<file path="config.mk">
export PLATFORM = ihp-sg13g2
export DESIGN_NAME = if_fetch_stage_flat
export DESIGN_NICKNAME = d
export VERILOG_FILES = /design/src/rtl/mips_pipe_pkg.sv /design/src/rtl/if_fetch_stage_if.sv /design/src/rtl/if_id_reg.sv /design/src/rtl/if_fetch_stage.sv /design/src/flat_wrapper.sv
export SDC_FILE = /design/constraint.sdc
export NUM_CORES = 1
export LEC_CHECK = 0
export ABC_AREA = 1
export BUFFER_PORTS_ARGS = -buffer_cell sg13g2_buf_2
export CAP_MARGIN = 0
export CORE_MARGIN = 20
export CORE_UTILIZATION = 52
export CTS_CLUSTER_DIAMETER = 50
export DETAILED_ROUTE_END_ITERATION = 8
export PLACE_DENSITY = 0.93
export SYNTH_ARGS = -nofsm -noshare
export SYNTH_HDL_FRONTEND = slang
export SYNTH_SLANG_ARGS = --single-unit
</file>
<file path="constraint.sdc">
create_clock -name clk -period 3.4 [get_ports clk]
set_input_delay 0.68 -clock clk [delete_from_list [all_inputs] [get_ports clk]]
set_output_delay 0.68 -clock clk [all_outputs]
set_load 0.05 [all_outputs]
</file>
<file path="src/rtl/mips_pipe_pkg.sv">
// Shared definitions for the 5-stage MIPS pipeline: next-PC select codes,
// datapath width and the bubble encoding.
package mips_pipe_pkg;

    localparam int DATA_W = 32;

    typedef enum logic [2:0] {
        PCSRC_SEQ = 3'd0,
        PCSRC_BR  = 3'd1,
        PCSRC_J   = 3'd2,
        PCSRC_JR  = 3'd3,
        PCSRC_EXC = 3'd4
    } pcsrc_e;

    // sll $0,$0,0 -- decode treats a bubble as an ordinary no-op
    localparam logic [DATA_W-1:0] NOP_INSTR = 32'h0000_0000;

endpackage

</file>
<file path="src/rtl/if_fetch_stage_if.sv">
// Instruction-memory port of the fetch stage.
// Handshake: imem_addr is offered every cycle; imem_rdata is consumed only in a
// cycle where imem_ready=1, otherwise the fetch is retried at the same address.
interface if_fetch_stage_if;
    import mips_pipe_pkg::*;

    logic [DATA_W-1:0] imem_addr;
    logic [DATA_W-1:0] imem_rdata;
    logic              imem_ready;

    modport master (output imem_addr, input imem_rdata, input imem_ready);
    modport slave  (input imem_addr, output imem_rdata, output imem_ready);

endinterface

</file>
<file path="src/rtl/if_id_reg.sv">
// IF/ID pipeline register: hold has priority over bubble, bubble over load.
// fetch_count counts words actually accepted into IF/ID.
module if_id_reg
    import mips_pipe_pkg::*;
(
    input  logic              clk,
    input  logic              reset,
    input  logic              load_en,
    input  logic              bubble,
    input  logic [DATA_W-1:0] instr,
    input  logic [DATA_W-1:0] pc_plus4,
    output logic [DATA_W-1:0] IF_ID_instr,
    output logic [DATA_W-1:0] IF_ID_PCplus4,
    output logic              IF_ID_valid,
    output logic [DATA_W-1:0] fetch_count
);

    always_ff @(posedge clk) begin
        if (reset) begin
            IF_ID_instr   <= NOP_INSTR;
            IF_ID_PCplus4 <= '0;
            IF_ID_valid   <= 1'b0;
            fetch_count   <= '0;
        end else if (load_en) begin
            if (bubble) begin
                IF_ID_instr   <= NOP_INSTR;
                IF_ID_PCplus4 <= '0;
                IF_ID_valid   <= 1'b0;
            end else begin
                IF_ID_instr   <= instr;
                IF_ID_PCplus4 <= pc_plus4;
                IF_ID_valid   <= 1'b1;
                fetch_count   <= fetch_count + 1'b1;
            end
        end
    end

endmodule

</file>
<file path="src/rtl/if_fetch_stage.sv">
// Instruction-fetch stage: PC register, next-PC selection with a one-deep
// pending-redirect slot for redirects that arrive during a PC stall.
module if_fetch_stage
    import mips_pipe_pkg::*;
#(
    parameter logic [DATA_W-1:0] RESET_PC   = 32'h0000_0000,
    parameter logic [DATA_W-1:0] EXC_VECTOR = 32'h8000_0004
) (
    input  logic                clk,
    input  logic                reset,
    input  logic                PCWrite,
    input  logic                IF_Flush,
    input  logic                IF_IDWrite,
    input  logic [2:0]          PCSrc,
    input  logic [DATA_W-1:0]   BranchTarget,
    input  logic [DATA_W-1:0]   JumpTarget,
    input  logic [DATA_W-1:0]   JrTarget,
    if_fetch_stage_if.master    imem,
    output logic [DATA_W-1:0]   pc,
    output logic [DATA_W-1:0]   IF_ID_instr,
    output logic [DATA_W-1:0]   IF_ID_PCplus4,
    output logic                IF_ID_valid,
    output logic [DATA_W-1:0]   fetch_count,
    output logic                redir_pend
);

    logic [DATA_W-1:0] pc_plus4;
    logic [DATA_W-1:0] redir_tgt;
    logic [DATA_W-1:0] target;
    logic              redir;

    assign pc_plus4       = pc + 32'd4;
    assign imem.imem_addr = pc;

    // Codes 5-7 fall into the default arm and behave as sequential fetch
    always_comb begin
        redir  = 1'b1;
        target = pc_plus4;
        case (pcsrc_e'(PCSrc))
            PCSRC_BR:  target = BranchTarget;
            PCSRC_J:   target = JumpTarget;
            PCSRC_JR:  target = JrTarget;
            PCSRC_EXC: target = EXC_VECTOR;
            default:   redir  = 1'b0;
        endcase
    end

    // A pending redirect is older than any redirect arriving now, so it wins
    always_ff @(posedge clk) begin
        if (reset) begin
            pc         <= RESET_PC;
            redir_pend <= 1'b0;
            redir_tgt  <= '0;
        end else if (redir_pend && PCWrite) begin
            pc         <= redir_tgt;
            redir_pend <= 1'b0;
        end else if (redir && PCWrite) begin
            pc <= target;
        end else if (redir && !PCWrite && !redir_pend) begin
            redir_tgt  <= target;
            redir_pend <= 1'b1;
        end else if (PCWrite && imem.imem_ready) begin
            pc <= pc_plus4;
        end
    end

    if_id_reg u_if_id_reg (
        .clk           (clk),
        .reset         (reset),
        .load_en       (IF_IDWrite),
        .bubble        (!IF_Flush || redir_pend || !imem.imem_ready),
        .instr         (imem.imem_rdata),
        .pc_plus4      (pc_plus4),
        .IF_ID_instr   (IF_ID_instr),
        .IF_ID_PCplus4 (IF_ID_PCplus4),
        .IF_ID_valid   (IF_ID_valid),
        .fetch_count   (fetch_count)
    );

endmodule

</file>
<file path="src/flat_wrapper.sv">
// flat-port wrapper written by rule: the top's interface ports become plain ports
module if_fetch_stage_flat import mips_pipe_pkg::*;
#(
    parameter logic [DATA_W-1:0] RESET_PC   = 32'h0000_0000,
    parameter logic [DATA_W-1:0] EXC_VECTOR = 32'h8000_0004
)
  (clk, reset, PCWrite, IF_Flush, IF_IDWrite, PCSrc, BranchTarget, JumpTarget, JrTarget, pc, IF_ID_instr, IF_ID_PCplus4, IF_ID_valid, fetch_count, redir_pend, imem_imem_addr, imem_imem_rdata, imem_imem_ready);
  if_fetch_stage_if imem_i ();
  input  logic clk;
  input  logic reset;
  input  logic PCWrite;
  input  logic IF_Flush;
  input  logic IF_IDWrite;
  input  logic [2:0] PCSrc;
  input  logic [DATA_W-1:0] BranchTarget;
  input  logic [DATA_W-1:0] JumpTarget;
  input  logic [DATA_W-1:0] JrTarget;
  output logic [DATA_W-1:0] pc;
  output logic [DATA_W-1:0] IF_ID_instr;
  output logic [DATA_W-1:0] IF_ID_PCplus4;
  output logic IF_ID_valid;
  output logic [DATA_W-1:0] fetch_count;
  output logic redir_pend;
  output wire logic [$bits(imem_i.imem_addr)-1:0] imem_imem_addr;
  input wire logic [$bits(imem_i.imem_rdata)-1:0] imem_imem_rdata;
  input wire logic [$bits(imem_i.imem_ready)-1:0] imem_imem_ready;
  assign imem_imem_addr = imem_i.imem_addr;
  assign imem_i.imem_rdata = imem_imem_rdata;
  assign imem_i.imem_ready = imem_imem_ready;
  if_fetch_stage #(.RESET_PC(RESET_PC), .EXC_VECTOR(EXC_VECTOR)) u_core (.clk(clk), .reset(reset), .PCWrite(PCWrite), .IF_Flush(IF_Flush), .IF_IDWrite(IF_IDWrite), .PCSrc(PCSrc), .BranchTarget(BranchTarget), .JumpTarget(JumpTarget), .JrTarget(JrTarget), .imem(imem_i), .pc(pc), .IF_ID_instr(IF_ID_instr), .IF_ID_PCplus4(IF_ID_PCplus4), .IF_ID_valid(IF_ID_valid), .fetch_count(fetch_count), .redir_pend(redir_pend));
endmodule
</file>
==> flow_summary.yaml, run 1 <==
run_status:
  status: "finished, violations left"
  violations: "max-fanout violations"
synthesis:
  synth_top_area_cell: "dfrbpq_1"
  synth_area_leaders: "dfrbpq_1 (52%), nand2_1 (5.9%), a21oi_1 (5.8%)"
  synth.top_cell.area_share_pct: 51.9
  syn_avg_cell_area_um2: 15.2
  ys_types: 27
  ys_seq_area_share_pct: 51.9
  synth_seq_cells: 162
  netlist_area_um2: 15300
  syn_inst: 1007
  yosysWarnings: 1
critical_path:
  required_ns: 3.65
  crit_family: "simple AND/OR/NAND/NOR gates"
  timing.rr.start: "u_core.imem.imem_addr[2]"
  cpPeakStageDelay_ns: 0.29
  cp_max_fo: 4
  r2r_slack_ns: 0.25
  crit_type: "in2reg"
  crit_chain: "buf_2 -> nand3_1 -> nor2_2 -> nand4_1 -> nor3_2 -> nand4_1 -> nor3_2 -> nand4_1 -> nor3_2 -> nand4_1 -> nor3_2 -> nand4_1 -> nor3_2 -> nand2_2 -> nor2_2 -> nor2_1 -> nor2_2"
  worstSetupStartpointType: "input port"
  cp.depth: 17
  cp-end-kind: "flip-flop"
  crit_path_start: "imem_imem_ready"
  cp.arrival_ns: 3.43
  reg2reg_depth: 19
  r2r-end: "u_core.imem.imem_addr[30]"
  cp_num_buf_inv: 1
  cp-endpoint: "u_core.u_if_id_reg.fetch_count[30]"
  critPathSlowestCell: "nand4_1"
finish:
  fin_util_pct: 72.4
  drive_gt1_share_pct: 24.4
  syn2layout_area_growth_pct: 34.7
  final_area_um2: 20600
  fin_cells: 1508
  regArea_um2: 7940
  final_cell_mix: "buf_2 (298), dfrbpq_1 (162), tiehi (162), nand2_1 (125), nor2_1 (117)"
  multi_input_area_um2: 6140
  nets: 1645
  diodes: 0
  final_common_cell: "buf_2"
  nFillCells: 1232
drt:
  wl_per_cell_um: 28.6
  via_per_inst: 5.96
  dr.first_iter.drc_count: 688
  vias: 8995
  ant_nets: 0
  totalWireLength_um: 43100
  drc: 0
  drtPass1Iterations: 4
global_route:
  grt.busiest_layer: "Metal2"
  grt_pass1_vias: 8727
  grt_max_degree: 17
  grt_pass1_wl_um: 63700
  use_metal2_pct: 32.2
  use_metal4_pct: 0.703
  track_usage_pct: 12.5
  grt_overflow_total: 0
  use_metal3_pct: 18.7
  antenna_found_initial: 0
timing:
  setup_tns_ns: 0
  hold_viol_final: 0
  setup_viol: 0
  slew-limit-headroom_pct: 83.6
  fin_worst_skew_ns: 0.00758
  period_share_pct: 93.5
  fanout_violations: 1
  report.final.slew_viol_count: 0
  fin_crit_ns: 3.18
  worst_pin_slew_ns: 0.410
  fmax_mhz: 314
  whs_ns: 0.304
place:
  placed_cells: 1456
  place.gp.congestion: 0.607
  placed_cell_area_um2: 19000
  port_buffers: 298
  dpl.hpwl_um: 34200
run:
  drv_cap: 0
clocking:
  holdBufCountCts: 0
  h-tree-depth: 5
  clock-root-buffer: "buf_8"
  cts.clk_slew.worst_paths_ns: 0.02
  cts_tree: "built"
  numCtsBuffers: 49
  cts_num_sinks: 162
  clock_latency_ns: 0.37
  clock_path_buffers: 3
  cts_setup_buffers: 0
  cts_resized: 0
power:
  cellPowerDensity_nw_per_um2: 260
  power_leakage_nw: 645
  ir_drop_v: 0.00438
floorplan:
  die_w_um: 211
  io_pins: 299
  core-area_um2: 28400
  rows: 44
  die_area_um2: 44700
  initial_core_util_pct: 53.8
  die_h_um: 211
  n_tap_cell: 0
worst_hold_path:
  hold_class: "reg2reg"
-- metrics by stage --
stage	power [mW]	setup WS, ns
final	5.35	0.220
after CTS	5.35	0.223
after global placement	3.31	0.257
after detailed placement	3.33	-0.0363
after floorplan	3.12	0.524
after global routing	5.49	-0.00901
-- how the worst min path moves through the flow --
| stage | to | cells past startpoint | slack (ns) | from |
|---|---|---|---|---|
| after floorplan | u_core.redir_tgt[30] | 2 | 0.29 | u_core.redir_tgt[30] |
| after global placement | u_core.u_if_id_reg.IF_ID_PCplus4[20] | 2 | 0.29 | u_core.u_if_id_reg.IF_ID_PCplus4[20] |
| after detailed placement | u_core.u_if_id_reg.IF_ID_PCplus4[25] | 2 | 0.30 | u_core.u_if_id_reg.IF_ID_PCplus4[25] |
| after CTS | u_core.u_if_id_reg.IF_ID_PCplus4[21] | 2 | 0.30 | u_core.u_if_id_reg.IF_ID_PCplus4[21] |
| after global routing | u_core.u_if_id_reg.IF_ID_PCplus4[8] | 2 | 0.33 | u_core.u_if_id_reg.IF_ID_PCplus4[8] |
| final | u_core.u_if_id_reg.IF_ID_PCplus4[25] | 2 | 0.30 | u_core.u_if_id_reg.IF_ID_PCplus4[25] |
-- logic make-up (layout without fill, tap and decap cells) --
kind of cell,Yosys count,after routing,synth area share [%]
buffers and inverters,181,521,7.87
other,1,162,0.0475
AO/OA/AOI/OAI,267,267,17.9
XOR/XNOR,20,20,1.90
AND/OR/NAND/NOR,376,376,20.3
flip-flops,162,162,51.9
-- state kept, by name, summed over array words and instances, names as in the netlist --
| register | flops |
|---|---|
| u_core.u_if_id_reg.IF_ID_PCplus4 | 32 |
| u_core.redir_tgt | 32 |
| u_core.u_if_id_reg.IF_ID_instr | 32 |
| u_core.u_if_id_reg.IF_ID_valid | 1 |
| u_core.u_if_id_reg.fetch_count | 32 |
| u_core.imem.imem_addr | 32 |
| u_core.redir_pend | 1 |
-- tightest hold or removal path, stage by stage (launching register included) --
cell and delay, ns:
dfrbpq_1 0.17, nand2_1 0.04, a21oi_1 0.05
-- cells in the mapped netlist --
cell type,instances
a21o_1,5
a21oi_1,98
a221oi_1,30
a22oi_1,74
and2_1,4
and3_1,2
buf_1,97
buf_8,2
dfrbpq_1,162
inv_1,81
inv_4,1
nand2_1,125
nand2_2,2
nand2b_1,10
nand3_1,17
nand3b_1,3
nand4_1,19
nor2_1,117
nor2_2,4
nor2b_1,19
nor2b_2,6
nor3_1,41
nor3_2,7
o21ai_1,60
tiehi,1
xnor2_1,14
xor2_1,6
-- where the power goes --
part	switching [mW]	total, mW	internal (mW)
Sequential	0.0549	2.74	2.69
Clock	0.624	2.02	1.40
Combinational	0.408	0.590	0.182
Total	1.09	5.35	4.26
-- final cells by class --
| cell class | instances | share of cell area [%] |
|---|---|---|
| Clock inverter | 2 | 0.0529 |
| Sequential cell | 162 | 38.6 |
| Timing Repair Buffer | 388 | 16.3 |
| Tie cell | 162 | 5.71 |
| Multi-Input combinational cell | 663 | 29.8 |
| Clock buffer | 49 | 7.31 |
| Inverter | 82 | 2.20 |
-- layer usage --
metal | up-vias | wire [um]
Metal2 | 4157 | 21500
Metal5 | - | 45
Metal4 | 6 | 3040
Metal1 | 4388 | -
Metal3 | 444 | 18500
(Power assumes the default switching activity.)
==> run 2: changes to the inputs <==
--- a/config.mk
+++ b/config.mk
@@ -9,10 +9,11 @@
 export BUFFER_PORTS_ARGS = -buffer_cell sg13g2_buf_2
 export CAP_MARGIN = 0
 export CORE_MARGIN = 20
-export CORE_UTILIZATION = 52
+export CORE_UTILIZATION = 53
 export CTS_CLUSTER_DIAMETER = 50
 export DETAILED_ROUTE_END_ITERATION = 8
-export PLACE_DENSITY = 0.93
+export PLACE_DENSITY = 0.94
 export SYNTH_ARGS = -nofsm -noshare
 export SYNTH_HDL_FRONTEND = slang
+export SYNTH_HIERARCHICAL = 1
 export SYNTH_SLANG_ARGS = --single-unit
==> run 2 against run 1 <==
  * Total power up 1.1%
  * Sequential share of layout area down 0.20 points
  * Via count up 2.7%
  * Core utilization up 0.37 points
  * Cell area up 0.51%
  * The flow still finishes with violations (max-fanout violations)
  * Critical path depth down 1
  * Sequential power about the same
  * Largest cell class unchanged
  * Global-route usage up 0.31 points
  * Register-to-register slack better by 0.06 ns
  * Clock-buffer cell count unchanged
  * Cell count up 1.3%
==> flow_summary.yaml, run 2 <==
drt:
  drc: 0
  dr.first_iter.drc_count: 666
  vias: 9235
  via_per_inst: 6.04
  ant_nets: 0
  totalWireLength_um: 43900
  wl_per_cell_um: 28.7
  drtPass1Iterations: 4
finish:
  nets: 1665
  final_common_cell: "buf_2"
  drive_gt1_share_pct: 24.1
  nFillCells: 1219
  syn2layout_area_growth_pct: 33.3
  diodes: 0
  final_cell_mix: "buf_2 (298), dfrbpq_1 (162), tiehi (162), nor2_1 (136), nand2_1 (109)"
timing:
  fin_worst_skew_ns: 0.0153
  report.final.slew_viol_count: 0
  rsz0062_at_grt: "no"
  setup_viol: 0
  slew-limit-headroom_pct: 80.6
  fanout_violations: 1
  worst_pin_slew_ns: 0.487
  setup_tns_ns: 0
  fmax_mhz: 324
  fin_crit_ns: 3.09
  hold_viol_final: 0
  whs_ns: 0.286
  period_share_pct: 90.8
global_route:
  grt_pass1_wl_um: 65800
  antenna_found_initial: 0
  grt_max_degree: 17
  track_usage_pct: 12.8
  grt_pass1_vias: 8887
  grt_overflow_total: 0
clocking:
  numCtsBuffers: 49
  holdBufCountCts: 0
  cts_tree: "built"
  clock-root-buffer: "buf_8"
  clock_path_buffers: 3
  cts_resized: 0
  cts_num_sinks: 162
  cts_setup_buffers: 0
  cts.clk_slew.worst_paths_ns: 0.03
  clock_latency_ns: 0.38
  h-tree-depth: 5
run_status:
  status: "finished, violations left"
  violations: "max-fanout violations"
critical_path:
  required_ns: 3.64
  cpMostUsedCell: "nor3_2"
  cp_max_fo: 7
  critPathSlowestCell: "nand4_1"
  cp-end-kind: "flip-flop"
  crit_type: "reg2reg"
  cp.arrival_ns: 3.33
  cpPeakStageDelay_ns: 0.35
  crit_chain: "nand2_2 -> nor3_2 -> nand4_1 -> nor3_2 -> nand4_1 -> nor3_2 -> nand3_1 -> nor3_2 -> nand3_1 -> nor3_2 -> nand2_2 -> nand2_1 -> nand3_1 -> nand2_1 -> nand2_1 -> a21oi_1"
  worstSetupStartpointType: "flip-flop"
synthesis:
  synth.most_common_cell: "dfrbpq_1"
  synth.top_cell.area_share_pct: 51.2
  synth_seq_cells: 162
  synth-main-ff-cell: "dfrbpq_1"
  syn_avg_cell_area_um2: 15.1
  yosys-top-cells-count: "dfrbpq_1 (162), nor2_1 (136), nand2_1 (109), a21oi_1 (92), inv_1 (90)"
  netlist_area_um2: 15500
  synth_area_leaders: "dfrbpq_1 (51%), nor2_1 (6.4%), a22oi_1 (5.6%)"
  synth_top_area_cell: "dfrbpq_1"
  syn_inst: 1029
  ys_types: 28
  yosysWarnings: 5
  ys_seq_area_share_pct: 51.2
place:
  place.gp.congestion: 0.601
  port_buffers: 298
  dpl.hpwl_um: 33900
floorplan:
  n_tap_cell: 0
  die_h_um: 211
  io_pins: 299
  initial_core_util_pct: 54.6
  die_w_um: 211
  rows: 44
  core-area_um2: 28400
  die_area_um2: 44600
power:
  ir_drop_v: 0.00330
  cellPowerDensity_nw_per_um2: 261
  power_leakage_nw: 642
run:
  drv_cap: 0
worst_hold_path:
  hold_class: "reg2reg"
==> run 2: cell types whose count changed in the layout (fill, tap and decap cells not counted), moves of 4 or more <==
cell      change
nor2b_2       -5
a221oi_1      -5
nor3_1        -7
inv_1         +9
o21ai_1      +17
nor2b_1       +4
nor2_2        -4
a22oi_1       +6
nand2_1      -16
nand3_1       +7
nand2_2       +7
a21oi_1       -6
nor2_1       +19
==> run 2: final cells by class <==
type	instances	area (um2)	area share (%)
clock buffer	49	1500	7.27
multi-input combinational	676	6210	30.0
timing repair buffer	386	3340	16.2
inverter	91	501	2.42
clock inverter	2	10.9	0.0526
tie	162	1180	5.68
sequential	162	7940	38.4
==> run 2: cell families after synthesis <==
| group | share of synthesized area (%) |
|---|---|
| other cells | 0.0936 |
| simple gates | 20.0 |
| xor+xnor | 1.59 |
| flops | 51.2 |
| buf+inv | 8.70 |
| compound gates | 18.5 |
==> run 2: path summary, 6_finish.rpt <==
kind	startpoint	endpoint	slack (ns)	depth (start not counted)
setup reg to reg	u_core/imem.imem_addr[3]	u_core/imem.imem_addr[30]	0.31	16
hold / removal	u_core/redir_tgt[11]	u_core/redir_tgt[11]	0.29	2
setup / recovery	u_core/imem.imem_addr[3]	u_core/imem.imem_addr[30]	0.31	16
hold reg to reg	u_core/redir_tgt[11]	u_core/redir_tgt[11]	0.29	2
==> run 2: worst max-delay path: cells and delay by family (launching register included) <==
family / cells / cell delay (ns)
simple gates: 15 / 2.63
compound gates: 1 / 0.06
flops: 1 / 0.25
==> run 2: metal layers <==
layer | wire (um) | part of all wire (%) | global-route usage (%) | vias up
Metal1 | - | - | - | 4448
Metal2 | 22400 | 51 | 34.1 | 4226
Metal5 | 11 | 0.025 | 0 | -
Metal3 | 17600 | 40 | 17.9 | 555
Metal4 | 3850 | 8.8 | 1.21 | 6
==> run 2: power breakdown <==
part           total, mW  switching [mW]  internal, mW
clock network       2.05           0.654          1.40
logic              0.610           0.427         0.184
registers           2.75          0.0582          2.69
==> run 2: metrics by stage <==
| stage | total power, mW | area, um2 | setup slack [ns] | instances | util, % |
|---|---|---|---|---|---|
| 2_1_floorplan | 3.15 | 16700 | 0.919 | 1189 | - |
| 3_3_place_gp | 3.34 | 19200 | 0.726 | 1477 | 67.4 |
| 3_5_place_dp | 3.35 | 19200 | 0.517 | 1477 | 67.4 |
| 4_1_cts | 5.39 | 20700 | 0.434 | 1528 | 72.8 |
| 5_1_grt | 5.55 | 20700 | 0.128 | 1528 | 72.8 |
| 6_report | 5.41 | 20700 | 0.313 | 1528 | 72.8 |
==> run 3: changes to the inputs <==
--- a/config.mk
+++ b/config.mk
@@ -12,7 +12,9 @@
 export CORE_UTILIZATION = 53
 export CTS_CLUSTER_DIAMETER = 50
 export DETAILED_ROUTE_END_ITERATION = 8
+export GPL_TIMING_DRIVEN = 1
 export PLACE_DENSITY = 0.94
+export RECOVER_POWER = 25
 export SYNTH_ARGS = -nofsm -noshare
 export SYNTH_HDL_FRONTEND = slang
 export SYNTH_HIERARCHICAL = 1
==> run 3 against run 2 <==
  * Via count up 0.54%
  * Global-route usage did not move
  * Largest power group unchanged
  * Total power decreased by 0.16%
  * The flow still finishes with violations (max-fanout violations)
==> flow_summary.yaml, run 3 (same netlist as run 2, synthesis figures left out) <==
run_status:
  status: "finished, violations left"
  violations: "max-fanout violations"
timing:
  fin_worst_skew_ns: 0.0162
  slew-limit-headroom_pct: 80.4
  whs_ns: 0.286
  report.final.slew_viol_count: 0
  rsz0062_at_grt: "no"
  fanout_violations: 1
  fmax_mhz: 323
  setup_viol: 0
  fin_crit_ns: 3.10
  hold_viol_final: 0
  period_share_pct: 91.2
  setup_tns_ns: 0
  worst_pin_slew_ns: 0.490
drt:
  vias: 9285
  via_per_inst: 6.08
  wl_metal3_um: 17600
  drtPass1Iterations: 4
  drc: 0
  wl_per_cell_um: 28.7
  dr.first_iter.drc_count: 728
  ant_nets: 0
  totalWireLength_um: 43900
  wl_metal2_um: 22400
  metal4WireLength_um: 3810
floorplan:
  die_w_um: 211
  die_area_um2: 44600
  n_tap_cell: 0
  io_pins: 299
  rows: 44
  initial_core_util_pct: 54.6
  die_h_um: 211
  core-area_um2: 28400
critical_path:
  worstSetupStartpointType: "flip-flop"
  cp.arrival_ns: 3.34
  required_ns: 3.64
  cp-end-kind: "flip-flop"
  crit_path_start: "u_core/imem.imem_addr[3]"
  crit_chain: "nand2_2 -> nor3_2 -> nand4_1 -> nor3_2 -> nand4_1 -> nor3_2 -> nand3_1 -> nor3_2 -> nand3_1 -> nor3_2 -> nand2_2 -> nand2_1 -> nand3_1 -> nand2_1 -> nand2_1 -> a21oi_1"
  cp_max_fo: 7
  cpPeakStageDelay_ns: 0.35
  crit_type: "reg2reg"
  cpMostUsedCell: "nor3_2"
  critPathSlowestCell: "nand4_1"
  timing.rr.start: "u_core/imem.imem_addr[3]"
clocking:
  cts.clk_slew.worst_paths_ns: 0.03
  clock_latency_ns: 0.38
  cts_resized: 0
  clock_path_buffers: 3
  cts_tree: "built"
  numCtsBuffers: 49
  cts_setup_buffers: 0
  clock-root-buffer: "buf_8"
  cts_num_sinks: 162
  holdBufCountCts: 0
  h-tree-depth: 5
finish:
  final_common_cell: "buf_2"
  diodes: 0
  syn2layout_area_growth_pct: 32.5
  final_cell_mix: "buf_2 (233), dfrbpq_1 (162), tiehi (162), buf_1 (153), nor2_1 (136)"
  final_area_um2: 20600
  fin_cells: 1528
  nets: 1665
  drive_gt1_share_pct: 19.7
place:
  placed_cell_area_um2: 19200
  place.gp.congestion: 0.601
  placed_cells: 1477
  dpl.hpwl_um: 33900
  port_buffers: 298
power:
  ir_drop_v: 0.00381
  cellPowerDensity_nw_per_um2: 263
  p_total_mw: 5.40
  power_leakage_nw: 640
worst_hold_path:
  min_from: "u_core/redir_tgt[11]"
  hold_class: "reg2reg"
global_route:
  grt_pass1_wl_um: 65800
  grt_overflow_total: 0
  antenna_found_initial: 0
  track_usage_pct: 12.8
  grt_max_degree: 17
  grt_pass1_vias: 8887
run:
  drv_cap: 0
## run 3: path summary, 6_finish.rpt
check | end | depth (start not counted) | slack (ns)
max reg2reg | u_core/imem.imem_addr[30] | 16 | 0.30
min reg2reg | u_core/redir_tgt[11] | 2 | 0.29
min | u_core/redir_tgt[11] | 2 | 0.29
max | u_core/imem.imem_addr[30] | 16 | 0.30
## run 3: through the flow
step	utilization, %	setup WS [ns]
after floorplan	-	0.919
after global placement	67.4	0.726
after detailed placement	67.4	0.517
after CTS	72.8	0.434
after global routing	72.3	0.128
final	72.3	0.301
## run 3: routing by layer
metal,GRT usage [%],share of wire [%]
Metal2,34.1,51
Metal3,17.9,40
Metal4,1.21,8.7
Metal5,0,0.13
## run 3: final cells by class
cell class | count | area [um2]
clock buffers | 49 | 1500
clock inverters | 2 | 10.9
fillers | 1261 | 7870
inverters | 91 | 501
multi-input cells | 676 | 6200
flip-flops and latches | 162 | 7940
tie cells | 162 | 1180
repair buffers | 386 | 3220
## run 3: where the power goes
group | total [mW] | switching (mW) | internal [mW]
sequential | 2.75 | 0.0580 | 2.69
clock | 2.05 | 0.650 | 1.40
combinational | 0.607 | 0.427 | 0.180
## run 3: worst max-delay path: cells and delay by family (launching register included)
kind / cells / cell delay, ns
and+or+nand+nor: 15 / 2.65
AOI/OAI and AO/OA: 1 / 0.06
DFF: 1 / 0.25
